<file path="src/rtl/edge_det_multi.sv">
// edge_det_multi: per-channel synchronised, glitch-filtered edge detector with
// mode-selected events, sticky w1c flags, saturating counters and an irq.
module edge_det_multi #(
  parameter int N_CH        = 4,
  parameter int SYNC_STAGES = 2,
  parameter int FILT_CYCLES = 3,
  parameter int CNT_W       = 8
) (
  input  logic                  clk,
  input  logic                  rst_n,
  input  logic [N_CH-1:0]       sig,
  input  logic [2*N_CH-1:0]     mode,
  input  logic [N_CH-1:0]       clr,
  output logic [N_CH-1:0]       pe,
  output logic [N_CH-1:0]       ne,
  output logic [N_CH-1:0]       evt,
  output logic [N_CH-1:0]       flag,
  output logic [N_CH*CNT_W-1:0] cnt,
  output logic                  irq
);
  localparam int FW = $clog2(FILT_CYCLES + 1);
  localparam logic [FW-1:0] FMAX = FW'(FILT_CYCLES - 1);
  logic [N_CH-1:0] flag_nx;
  for (genvar i = 0; i < N_CH; i++) begin : g_ch
    logic [SYNC_STAGES-1:0] sy;
    logic [FW-1:0]          fc;
    logic                   filt, s, acc, pe_nx, ne_nx, evt_nx, p, n, e, f;
    logic [CNT_W-1:0]       c;
    assign s       = sy[SYNC_STAGES-1];
    assign acc     = (s != filt) && (fc == FMAX);
    assign pe_nx   = acc & s;
    assign ne_nx   = acc & ~s;
    assign evt_nx  = (pe_nx & mode[2*i]) | (ne_nx & mode[2*i+1]);
    assign flag_nx[i] = evt_nx | (f & ~clr[i]);
    always_ff @(posedge clk or negedge rst_n) begin
      if (!rst_n) begin
        sy   <= '0;
        fc   <= '0;
        filt <= 1'b0;
        p    <= 1'b0;
        n    <= 1'b0;
        e    <= 1'b0;
        f    <= 1'b0;
        c    <= '0;
      end else begin
        sy   <= {sy[SYNC_STAGES-2:0], sig[i]};
        fc   <= (s == filt || acc) ? '0 : fc + 1'b1;
        filt <= acc ? s : filt;
        p    <= pe_nx;
        n    <= ne_nx;
        e    <= evt_nx;
        f    <= flag_nx[i];
        // clear wins first, so a coinciding event leaves a count of one
        c    <= clr[i] ? CNT_W'(evt_nx) : (evt_nx && c != '1) ? c + 1'b1 : c;
      end
    end
    assign pe[i]   = p;
    assign ne[i]   = n;
    assign evt[i]  = e;
    assign flag[i] = f;
    assign cnt[CNT_W*i +: CNT_W] = c;
  end
  always_ff @(posedge clk or negedge rst_n) begin
    if (!rst_n) irq <= 1'b0;
    else        irq <= |flag_nx;
  end
endmodule

</file>
<file path="config.mk">
export PLATFORM = asap7
export DESIGN_NAME = edge_det_multi
export DESIGN_NICKNAME = d
export VERILOG_FILES = /design/src/rtl/edge_det_multi.sv
export SDC_FILE = /design/constraint.sdc
export NUM_CORES = 1
export LEC_CHECK = 0
export ABC_AREA = 1
export BUFFER_PORTS_ARGS = -buffer_cell BUFx2_ASAP7_75t_R
export CORE_ASPECT_RATIO = 1.75
export CORE_MARGIN = 1
export CORE_UTILIZATION = 40
export CORNER = WC
export DETAILED_ROUTE_END_ITERATION = 10
export PLACE_DENSITY = 0.64
export SYNTH_ARGS = -nofsm -noshare
export SYNTH_HDL_FRONTEND = slang
export SYNTH_SLANG_ARGS = --single-unit
export TNS_END_PERCENT = 10
</file>
<file path="constraint.sdc">
# times in ps, capacitances in fF
create_clock -name clk -period 1125 [get_ports clk]
set_input_delay 56.25 -clock clk [delete_from_list [all_inputs] [get_ports clk]]
set_output_delay 56.25 -clock clk [all_outputs]
set_load 3 [all_outputs]
</file>
Yosys cells after proc, flatten, opt, wreduce, memory -nomap -nowiden
Cells that the tools add are included.
{"block": "totals", "mem_bits_ro": 0, "n_memories": 0, "mem_bits_rw": 0, "word_cells": 122, "reg_bits": 69, "latch_bits": 0, "output_inout_bits": 49}
{"block": "op_classes", "n_bitwise": 36, "n_eq_ne": 16, "div_mod_pow": 0, "n_addsub": 8, "shift": 0, "muxes": 12, "multipliers": 0, "order_cmp": 0, "reduce_logical": 17}
{"op": "$mux W8", "count": 8}
{"op": "$add A8 B1 Y8 const B", "count": 4}
{"op": "$ne A8 B8 Y1 const B", "count": 4}
{"op": "$and A1 B1 Y1", "count": 20}
{"op": "$add A2 B1 Y2 const B", "count": 4}
{"op": "$eq A2 B2 Y1 const B", "count": 4}
{"op": "$logic_and A1 B1 Y1", "count": 8}
{"op": "$mux W2", "count": 4}
{"op": "$not A1 Y1", "count": 8}
{"op": "$or A1 B1 Y1", "count": 8}
{"op": "$reduce_bool A2 Y1", "count": 4}
{"op": "$eq A1 B1 Y1", "count": 4}
{"op": "$logic_or A1 B1 Y1", "count": 4}
{"op": "$ne A1 B1 Y1", "count": 4}
{"op": "$reduce_or A4 Y1", "count": 1}

Longest topological paths before layout
Gate-level depths: netlist (run 1).
{"block": "depth", "depth_word": 8, "depth_mapped": 9, "depth_no_buf": 8}

Least setup slack after synthesis (run 1)
No wires, ideal clock.
{"block": "synth_timing", "path_kind": "register to register", "startpoint": "register g_ch[2].c[0]", "endpoint": "register g_ch[2].c[6]", "required_time_ps": 1086.8, "setup_time_ps": 38.2, "slack_ps": 739.7, "path_stages_with_launch": 7, "arrival_ps": 347.1, "path_buffers": 0, "cell_sequence": "DFFASRHQNx1 -> NOR2x1 -> NAND3x1 -> NOR3x1 -> NOR2x1 -> NAND2x1 -> AOI21x1"}
{"block": "synth_between", "elab_chain_len": 3}
{"item": "start, declared", "line_no": "28", "rtl": "logic [CNT_W-1:0] c;"}
{"item": "start signal, assigned", "line_no": "54", "rtl": "c <= clr[i] ? CNT_W'(evt_nx) : (evt_nx && c != '1) ? c + 1'b1 : c;"}
{"item": "$add A8 B1 Y8 or $ne A8 B8 Y1 (tied branches)", "line_no": "54"}
{"item": "$mux W8 or $logic_and A1 B1 Y1 (tied branches)", "line_no": "54"}
{"item": "$mux W8 or $reduce_bool A2 Y1 (tied branches)"}
Several ways; a longest one is shown, not always the timed one. The select of a mux whose other input is x is not followed.
A chain may end at the register's enable or synchronous reset.

Worst setup path in the final report (run 1)
{"block": "layout_timing", "startpoint": "register g_ch[1].c[1]", "endpoint": "register g_ch[1].c[5]"}
{"block": "layout_between", "elab_chain_len": 3}
{"item": "start, declared", "line_no": "28"}
{"item": "start signal, assigned", "line_no": "54"}
{"item": "$add A8 B1 Y8 or $ne A8 B8 Y1 (tied branches)", "line_no": "54"}
{"item": "$mux W8 or $logic_and A1 B1 Y1 (tied branches)", "line_no": "54"}
{"item": "$mux W8 or $reduce_bool A2 Y1 (tied branches)"}
Several ways; a longest one is shown, not always the timed one. The select of a mux whose other input is x is not followed.

==> summary.md, run 1 <==
| Metric | Value |
|---|---|
| Setup TNS | `0 ps` |
| Longest Clk Path Bufs | `2` |
| Total power | `133 uW` |
| DP HPWL | `714 um` |
| Nets | `553` |
| Synth-to-layout area growth | `21.8%` |
| Register area share after synthesis | `47.8%` |
| Fraction of layout cells with a size suffix above 1 | `25.0%` |
| Placed cell area | `64.0 um^2` |
| MaxCap Viol Count | `0` |
| Pre-antenna DRT Iters | `2` |
| GRT overflow | `0` |
| # fillers | `786` |
| Total track usage | `6.18%` |
| Wire length on M2 | `313 um` |
| Fmax | `2360 MHz` |
| Worst slew pin tran | `257 ps` |
| Clock root buffer | `BUFx4` |
| CTS H-Tree Depth | `3` |
| Worst Hold Class | `in2reg` |
| Synthesized instance count | `399` |
| Count of cell types in the netlist | `25` |
| Synth warn | `1` |
| Antenna-violating nets left | `0` |
| Number of port buffers | `66` |
| Final setup fails | `0` |
| Total Die Area | `189 um^2` |
| Total CTS buffers | `9` |
| Commonest cells after routing, fill and taps aside | `INVx1 (83), BUFx2 (79), DFFASRHQNx1 (69), TIEHIx1 (69), NOR2x1 (49)` |
| Crit-path max FO | `10` |
| CTS tree | `built` |
| Worst setup EP type | `register` |
| Initial Util | `40.4%` |
| Avg Synthesized Cell Area | `0.137 um^2` |
| Worst-Skew Late Latency | `91 ps` |
| DRT iter0 DRCs | `54` |
| Row count | `57` |
| PD cells | `2000 nW/um^2` |
| Critical Path RT | `1181 ps` |
| Commonest non-fill, non-tap cell in the layout | `INVx1` |
| Seq cells post-synth | `69` |
| I/O Pins | `67` |
| Critical path class | `reg2reg` |
| Setup Skew | `6.56 ps` |
| Final Hold Fails | `0` |
| Status | `complete, no violations` |
| WL per Instance | `1.39 um` |
| Max-slew violations | `0` |
| DR top layer | `M5` |
| Tmin final | `424 ps` |
| # clock sinks | `69` |
| Routed WL | `909 um` |
| Total number of vias | `3454` |
| Vias/cell | `5.28` |
| DR WL M3 | `505 um` |
| Crit path DAT | `479 ps` |
| CP Launch Type | `register` |
| Leakage | `0.660 uW` |
| Antenna Cells | `0` |
| Core ar. | `135 um^2` |
| Tcrit/Tclk final | `37.7%` |
| DRC viols | `0` |
| Vias in the first global route | `3564` |
| Clock-pin transition on the worst setup and hold timing paths | `35 ps` |
| First-pass GRT wire length | `1530 um` |
| Final Cell Area | `66.7 um^2` |
| Mapped Area | `54.7 um^2` |
| Gpl congestion | `0.516` |
| Resized Gates After CTS | `0` |
| Peak supply drop | `589 uV` |
| Die Span Y | `17.5 um` |
| M4 wire length | `55 um` |
| RSZ-0062 raised after global routing | `false` |
| Fin util | `49.2%` |
| Largest net degree at the start of global routing | `38` |
| Slew headroom | `19.7%` |
| Horiz. Die Dim | `10.8 um` |
==> path summary, 6_finish.rpt <==
check	startpoint	to	slack, ps	cells past startpoint
setup / recovery	g_ch[1].c[1]	g_ch[1].c[5]	701	6
hold / removal	clr[3]	g_ch[3].c[3]	4	2
setup reg to reg	g_ch[1].c[1]	g_ch[1].c[5]	701	6
hold reg to reg	g_ch[3].sy[0]	g_ch[3].sy[1]	67	1
max in group asynchronous	rst_n	g_ch[1].sy[1]	886	4
min in group asynchronous	rst_n	g_ch[3].filt	27	3
==> Yosys cell counts <==
cell         number  share of area, %
AND4x1            2              0.37
BUFx3             1              0.16
BUFx2            19               2.5
NOR3x1            1              0.29
OR2x2             4              0.64
AOI21x1          21               4.5
BUFx6f            2              0.53
BUFx5             1              0.21
NOR2x1           49               7.8
DFFASRHQNx1      69                48
AND2x2           18               2.9
NOR2x2            1              0.27
OR3x1             3              0.48
TIEHIx1           1             0.080
OAI21x1          24               5.1
NAND2x2           7               1.9
INVx1            83               6.6
AOI22x1           2              0.53
AO21x1           12               1.9
XOR2x2            8               2.3
NAND2x1          42               6.7
AOI211x1          1              0.32
AND3x1           15               2.4
INVx2             1              0.11
NAND3x1          12               3.5
==> critical path: stages, from the launching register on <==
cell	delay, ps
DFFASRHQNx1	107
NOR2x1	43
AND3x1	64
NAND2x1	32
AOI21x1	87
NAND2x1	36
OAI21x1	18
==> layout make-up <==
cell class	count	area (um^2)	area share [%]
clock inverters	5	0.394	0.590
clock buffers	11	1.30	1.95
repair buffers	80	5.85	8.77
inverters	84	3.69	5.53
multi-input cells	222	23.0	34.4
flip-flops and latches	69	26.2	39.2
tie cells	69	3.02	4.53
well taps	114	3.32	4.98
==> per-layer routing <==
metal	GRT usage (%)	vias up
M7	0	-
M6	0	0
M5	2.40	0
M4	2.10	41
M3	13.9	125
M2	11.6	1895
M1	-	1393
==> cells by family (layout without fill, tap and decap cells) <==
family	Yosys count	count (layout)	synth area share, %
other cells	1	69	0.0799
buf+inv	107	180	10.2
flops	69	69	47.8
compound gates	60	60	12.4
xor+xnor	8	8	2.34
simple gates	154	154	27.3
==> metrics by stage <==
step / cells / setup WS, ps / hold slack (ps)
finish: 654 / 701 / 3.88
global route: 654 / 681 / 0.768
CTS: 653 / 698 / 2.42
detailed placement: 625 / 701 / 63.1
global placement: 625 / 711 / 63.0
floorplan: 467 / 740 / 28.0
==> power by group <==
group	switching, uW	leakage, uW	internal [uW]
combinational	23.6	0.494	15.1
sequential	5.70	0.137	49.5
clock	20.6	0.0284	18.1
total	49.8	0.660	82.7
==> sequential cells by signal (all words and copies together), names as in the netlist <==
signal     flops
g_ch.f         4
g_ch.fc        8
g_ch.c        32
irq            1
g_ch.n         4
g_ch.filt      4
g_ch.e         4
g_ch.sy        8
g_ch.p         4
==> what timing repair did <==
item	4_1_cts	5_1_grt
endpoints found under the hold margin	43	2
setup buffers	0	0
hold buffers	12	1
(Power assumes the default switching activity.)
==> run 2, diff against run 1 <==
Clock period 1125 ps to 410 ps, I/O delays scaled along.
==> summary.md, run 2 (same netlist as run 1, synthesis figures left out) <==
| Metric | Value |
|---|---|
| Status | `complete, no violations` |
| Most Frequent Cell on Critical Path | `NOR2x1` |
| Max-slew violations | `0` |
| Clock root buffer | `BUFx4` |
| DR WL M3 | `547 um` |
| Final setup fails | `0` |
| Initial Util | `40.4%` |
| Critical Path RT | `472 ps` |
| GRT overflow | `0` |
| Leakage | `0.712 uW` |
| Wire length on M2 | `324 um` |
| DRT iter0 DRCs | `74` |
| CTS H-Tree Depth | `3` |
| Gpl congestion | `0.535` |
| Final Cell Area | `69.6 um^2` |
| Final Hold Fails | `0` |
| # clock sinks | `69` |
| R2r endpoint | `g_ch[0].c[2]` |
| Total Die Area | `189 um^2` |
| Commonest non-fill, non-tap cell in the layout | `BUFx2` |
| I/O Pins | `67` |
| DP Worst Slack | `24.6 ps` |
| Critical path class | `reg2reg` |
| Horiz. Die Dim | `10.8 um` |
| Reg2reg start | `g_ch[0].fc[0]` |
| Die Span Y | `17.5 um` |
| Slew headroom | `54.8%` |
| CP Buf/Inv Count | `1` |
| Cells along the critical path | `INVx1 > NOR2x1 > NAND3x1 > NAND2x2 > AOI21x1 > NOR2x1 > NOR2x1` |
| Worst slew pin tran | `145 ps` |
| Vias in the first global route | `3779` |
| Hold Path Stages | `4` |
| Routed WL | `961 um` |
| Total number of vias | `3679` |
| Core ar. | `135 um^2` |
| DP HPWL | `746 um` |
| DRC viols | `0` |
| Row count | `57` |
| Reg with most FFs | `g_ch.c` |
| Antenna Cells | `0` |
| Worst-Skew Late Latency | `92 ps` |
| Biggest regs | `g_ch.c (32), g_ch.fc (8), g_ch.sy (8)` |
| Fmax | `2590 MHz` |
| Placed cell area | `65.2 um^2` |
| # fillers | `769` |
| CTS Hold Buffers Added | `34` |
| Slowest stage delay, CP | `97 ps` |
| Setup Skew | `7.16 ps` |
| Number of port buffers | `66` |
| Crit-path max FO | `9` |
| M4 wire length | `51 um` |
| Max reg flops | `32` |
| Largest net degree at the start of global routing | `37` |
| CTS tree | `built` |
| CP max stage cell | `DFFASRHQNx1` |
| Fraction of layout cells with a size suffix above 1 | `29.9%` |
| Vias/cell | `5.32` |
| Tcrit/Tclk final | `94.1%` |
| Worst Hold Class | `in2reg` |
| R2R setup slack | `24 ps` |
| MaxCap Viol Count | `0` |
| Clock-pin transition on the worst setup and hold timing paths | `33 ps` |
| Placed cells | `640` |
| Hold worst-path end | `g_ch[0].c[5]` |
| CP top delay family | `simple AND/OR/NAND/NOR gates` |
| Worst setup EP type | `register` |
| Tmin final | `386 ps` |
| Synth-to-layout area growth | `27.1%` |
| Total CTS buffers | `9` |
| Pre-antenna DRT Iters | `2` |
| CP Launch Type | `register` |
| Non-Filler Instances | `692` |
| Commonest cells after routing, fill and taps aside | `BUFx2 (115), INVx1 (83), DFFASRHQNx1 (69), TIEHIx1 (69), NOR2x1 (49)` |
| RSZ-0062 raised after global routing | `false` |
| First-pass GRT wire length | `1650 um` |
| Crit path DAT | `448 ps` |
| Longest Clk Path Bufs | `2` |
| PD cells | `5290 nW/um^2` |
| Nets | `591` |
| Post-CTS Setup Inserts | `0` |
| Register-to-Register Path Depth | `7` |
| Setup TNS | `0 ps` |
| Final setup margin | `24.2 ps` |
| Antenna-violating nets left | `0` |
| Peak supply drop | `1830 uV` |
| Total track usage | `6.63%` |
| Worst hold start | `clr[0]` |
| WL per Instance | `1.39 um` |
==> run 2: cell types whose count changed in the layout (fill, tap and decap cells not counted), sizes merged <==
cell  delta
BUF     +38
==> run 2: power by group <==
| part | total, uW | switching (uW) | leakage [uW] | internal [uW] |
|---|---|---|---|---|
| combinational | 113 | 67.3 | 0.547 | 45.5 |
| sequential | 150 | 14.4 | 0.137 | 136 |
| clock | 105 | 56.6 | 0.0278 | 48.1 |
==> run 2: worst register-to-register path, delay by kind of cell, from the launching register on <==
kind            cells  stage delay, ps
simple gates        5             167
flops               1              97
compound gates      1              66
buf+inv             1              29
==> run 2: stage by stage <==
stage          total power [uW]  utilization (%)  hold slack, ps
3_5_place_dp                263             48.1            27.4
2_1_floorplan               242                -           -7.75
6_report                    368             51.4            5.19
4_1_cts                     371             51.3           0.284
5_1_grt                     384             51.4           0.363
3_3_place_gp                261             48.1            27.2
==> run 2: layout make-up <==
cell class              count  area, um^2  share of cell area [%]
well taps                 114        3.32                    4.78
repair buffers            118        8.76                    12.6
multi-input cells         222        23.0                    33.0
clock buffers              11        1.27                    1.82
tie cells                  69        3.02                    4.34
inverters                  84        3.69                    5.30
flip-flops and latches     69        26.2                    37.6
clock inverters             5       0.408                   0.587
==> run 2: per-layer routing <==
metal  global-route usage [%]  share of wire (%)  up-vias
M4                       1.73                5.3       41
M1                          -                  -     1469
M5                       2.70                4.0        0
M3                       15.5                 57      131
M2                       12.1                 34     2038
M6                          0                  0        0
M7                          0                  0        -
==> run 2: worst max path at each step <==
stage                        startpoint      endpoint  slack [ps]  cells after the start
final                     g_ch[0].fc[0]  g_ch[0].c[2]          24                      7
after global routing      g_ch[0].fc[0]  g_ch[0].c[5]           3                      7
after CTS                 g_ch[0].fc[0]  g_ch[0].c[2]          22                      7
after floorplan            g_ch[2].c[0]  g_ch[2].c[6]          25                      6
after detailed placement  g_ch[0].fc[0]  g_ch[0].c[2]          25                      7
after global placement     g_ch[0].filt  g_ch[0].c[2]          33                      7
==> run 3, diff against run 2 <==
Settings changed: ABC_AREA 1 to default, ABC_CLOCK_PERIOD_IN_PS from default to 410, BUFFER_PORTS_ARGS -buffer_cell BUFx2_ASAP7_75t_R to default, DONT_BUFFER_PORTS from default to 1, PLACE_DENSITY 0.64 to 0.6.
==> summary.md, run 3 <==
| Metric | Value |
|---|---|
| Status | `complete, no violations` |
| Leakage | `0.601 uW` |
| Crit-path max FO | `5` |
| Post-synth top area share | `53.5%` |
| CP top delay family | `simple AND/OR/NAND/NOR gates` |
| Tmin final | `403 ps` |
| Cell taking the most area after synthesis | `DFFASRHQNx1` |
| Initial Util | `41.1%` |
| Final setup margin | `7.34 ps` |
| Top-count cell post-synth | `INVx1` |
| Die Span Y | `16.6 um` |
| CP Launch Type | `register` |
| Final Hold Fails | `0` |
| Largest net degree at the start of global routing | `70` |
| Max-slew violations | `0` |
| Critical Path RT | `477 ps` |
| Most Frequent Cell on Critical Path | `BUFx2` |
| Mapped Area | `48.9 um^2` |
| CTS tree | `built` |
| Commonest non-fill, non-tap cell in the layout | `INVx1` |
| Number of port buffers | `0` |
| CP Buf/Inv Count | `2` |
| Worst slew pin tran | `143 ps` |
| Register area share after synthesis | `53.5%` |
| Seq cells post-synth | `69` |
| GR M4 Demand/Resource | `2.49%` |
| Sw power | `112 uW` |
| Setup Skew | `6.24 ps` |
| Vias in the first global route | `3221` |
| Critical path depth | `6` |
| Clock power share | `34.3%` |
| Routed WL | `909 um` |
| Sequential group share of total power | `41.0%` |
| Sw Share | `33.2%` |
| Critical path class | `reg2reg` |
| Reg with most FFs | `g_ch.c` |
| GR peak layer | `M3` |
| Gpl congestion | `0.550` |
| Synth warn | `1` |
| Worst-Skew Late Latency | `90 ps` |
| # clock sinks | `69` |
| Row count | `53` |
| CTS H-Tree Depth | `3` |
| Count of cell types in the netlist | `27` |
| Max reg flops | `32` |
| CP max stage cell | `DFFASRHQNx1` |
| MaxCap Viol Count | `0` |
| Longest Clk Path Bufs | `2` |
| Horiz. Die Dim | `10.4 um` |
| Vias/cell | `5.70` |
| Antenna Cells | `0` |
| Biggest regs | `g_ch.c (32), g_ch.fc (8), g_ch.sy (8)` |
| WL per Instance | `1.57 um` |
| I/O Pins | `67` |
| RSZ-0062 raised after global routing | `false` |
| Internal cell power | `226 uW` |
| Area contributors post-synth | `DFFASRHQNx1 (54%), INVx1 (6.9%), AND2x2 (5.0%)` |
| DP Worst Slack | `10.9 ps` |
| Final hold slack | `4.11 ps` |
| Fmax | `2480 MHz` |
| M3 GRT Util | `15.1%` |
| Total number of vias | `3295` |
| Fraction of layout cells with a size suffix above 1 | `33.5%` |
| PD cells | `5630 nW/um^2` |
| Setup TNS | `0 ps` |
| Final setup fails | `0` |
| Antenna-violating nets left | `0` |
| Core ar. | `119 um^2` |
| Tcrit/Tclk final | `98.2%` |
| Pre-antenna DRT Iters | `3` |
| Leading register cell type out of synthesis | `DFFASRHQNx1` |
| Avg Synthesized Cell Area | `0.142 um^2` |
| Commonest cells after routing, fill and taps aside | `INVx1 (77), BUFx2 (74), DFFASRHQNx1 (69), TIEHIx1 (69), AND2x2 (28)` |
| DRT iter0 DRCs | `57` |
| Total Die Area | `172 um^2` |
| Synthesized instance count | `343` |
| Logic pwr share | `24.7%` |
| Cells along the critical path | `OR5x1 > BUFx2 > OR2x2 > OR3x1 > AOI21x1 > BUFx2` |
| Total CTS buffers | `9` |
| GRT overflow | `0` |
| Fin util | `50.6%` |
| Synth-to-layout area growth | `23.2%` |
| Peak supply drop | `1430 uV` |
| Async SR Flop Fraction | `100%` |
| Worst Hold Class | `in2reg` |
| DP HPWL | `672 um` |
| Clock root buffer | `BUFx4` |
| Nets | `485` |
| Clock-pin transition on the worst setup and hold timing paths | `34 ps` |
| Hold Path Stages | `4` |
| Total track usage | `6.51%` |
| Register-to-Register Path Depth | `6` |
| # fillers | `646` |
| First-pass GRT wire length | `1450 um` |
| Total power | `339 uW` |
| Crit path DAT | `469 ps` |
| DRC viols | `0` |
| Worst setup EP type | `register` |
| Slowest stage delay, CP | `105 ps` |
| Slew headroom | `55.3%` |
| Most frequent cells after synthesis | `INVx1 (77), DFFASRHQNx1 (69), AND2x2 (28), BUFx2 (28), OA211x2 (14)` |
| M2 Track Usage GR | `11.0%` |
[run 3: cell count changes after synthesis, moves of 8 or more]
cell     before  now
NOR2x1       49   13
OR4x1         0    9
AND2x2       18   28
NAND2x1      42   10
OA211x2       0   14
AOI21x1      21    5
OAI21x1      24    9
NAND3x1      12    0
XOR2x2        8    0
BUFx2        19   28
[run 3: worst reg2reg max path, stage by stage (launching register included)]
cell and delay [ps]:
DFFASRHQNx1 105, OR5x1 83, BUFx2 46, OR2x2 46, OR3x1 49, AOI21x1 20
BUFx2 30
[run 3: metal layers]
metal	up-vias	routed length (um)
M1	1245	-
M2	1860	288
M3	142	513
M4	48	66
M5	0	41
M6	0	0
M7	-	0
[run 3: kinds of logic (layout without fill, tap and decap cells)]
| group | after synthesis | in the layout | share of synthesized area [%] |
|---|---|---|---|
| other | 1 | 69 | 0.0895 |
| xor gates and xnor gates | 9 | 9 | 3.01 |
| AOI/OAI and AO/OA | 53 | 53 | 12.2 |
| buffers and inverters | 110 | 171 | 12.0 |
| and+or+nand+nor | 101 | 101 | 19.2 |
| DFF | 69 | 69 | 53.5 |
[run 3: per-stage QoR]
step                area (um^2)  instances
CTS                        60.1        577
global route               60.2        578
global placement           55.1        521
finish                     60.2        578
floorplan                  51.8        411
detailed placement         55.1        521
[run 3: worst paths after layout]
check / from / end / slack, ps
worst max-delay path: g_ch[3].c[2] / g_ch[3].c[7] / 7
worst min-delay path: clr[0] / g_ch[0].c[0] / 4
worst max register to register: g_ch[3].c[2] / g_ch[3].c[7] / 7
worst min register to register: g_ch[2].sy[0] / g_ch[2].sy[1] / 63
max in group asynchronous: rst_n / g_ch[3].filt / 336
min in group asynchronous: rst_n / g_ch[0].c[4] / 18
[run 3: repair_timing]
| item | in CTS | in global routing |
|---|---|---|
| setup endpoints to repair | 0 | 4 |
| setup buffers | 0 | 0 |
| hold endpoints to repair | 109 | 1 |
| hold buffers | 40 | 1 |
[run 3: area by class of cell]
cell class | instances | area (um^2) | share of cell area (%)
sequential | 69 | 26.2 | 43.4
multi-input combinational | 163 | 16.9 | 28.0
timing repair buffer | 75 | 5.67 | 9.42
inverter | 80 | 3.54 | 5.88
tap | 106 | 3.09 | 5.13
tie | 69 | 3.02 | 5.01
clock buffer | 14 | 1.75 | 2.90
clock inverter | 2 | 0.146 | 0.242
[run 3: power by group through the flow]
stage	sequential, uW	combinational [uW]	clock [uW]
global route	140	88.4	123
CTS	139	83.4	118
finish	139	83.7	116
global placement	142	73.9	0
detailed placement	142	74.6	0
floorplan	142	75.8	0
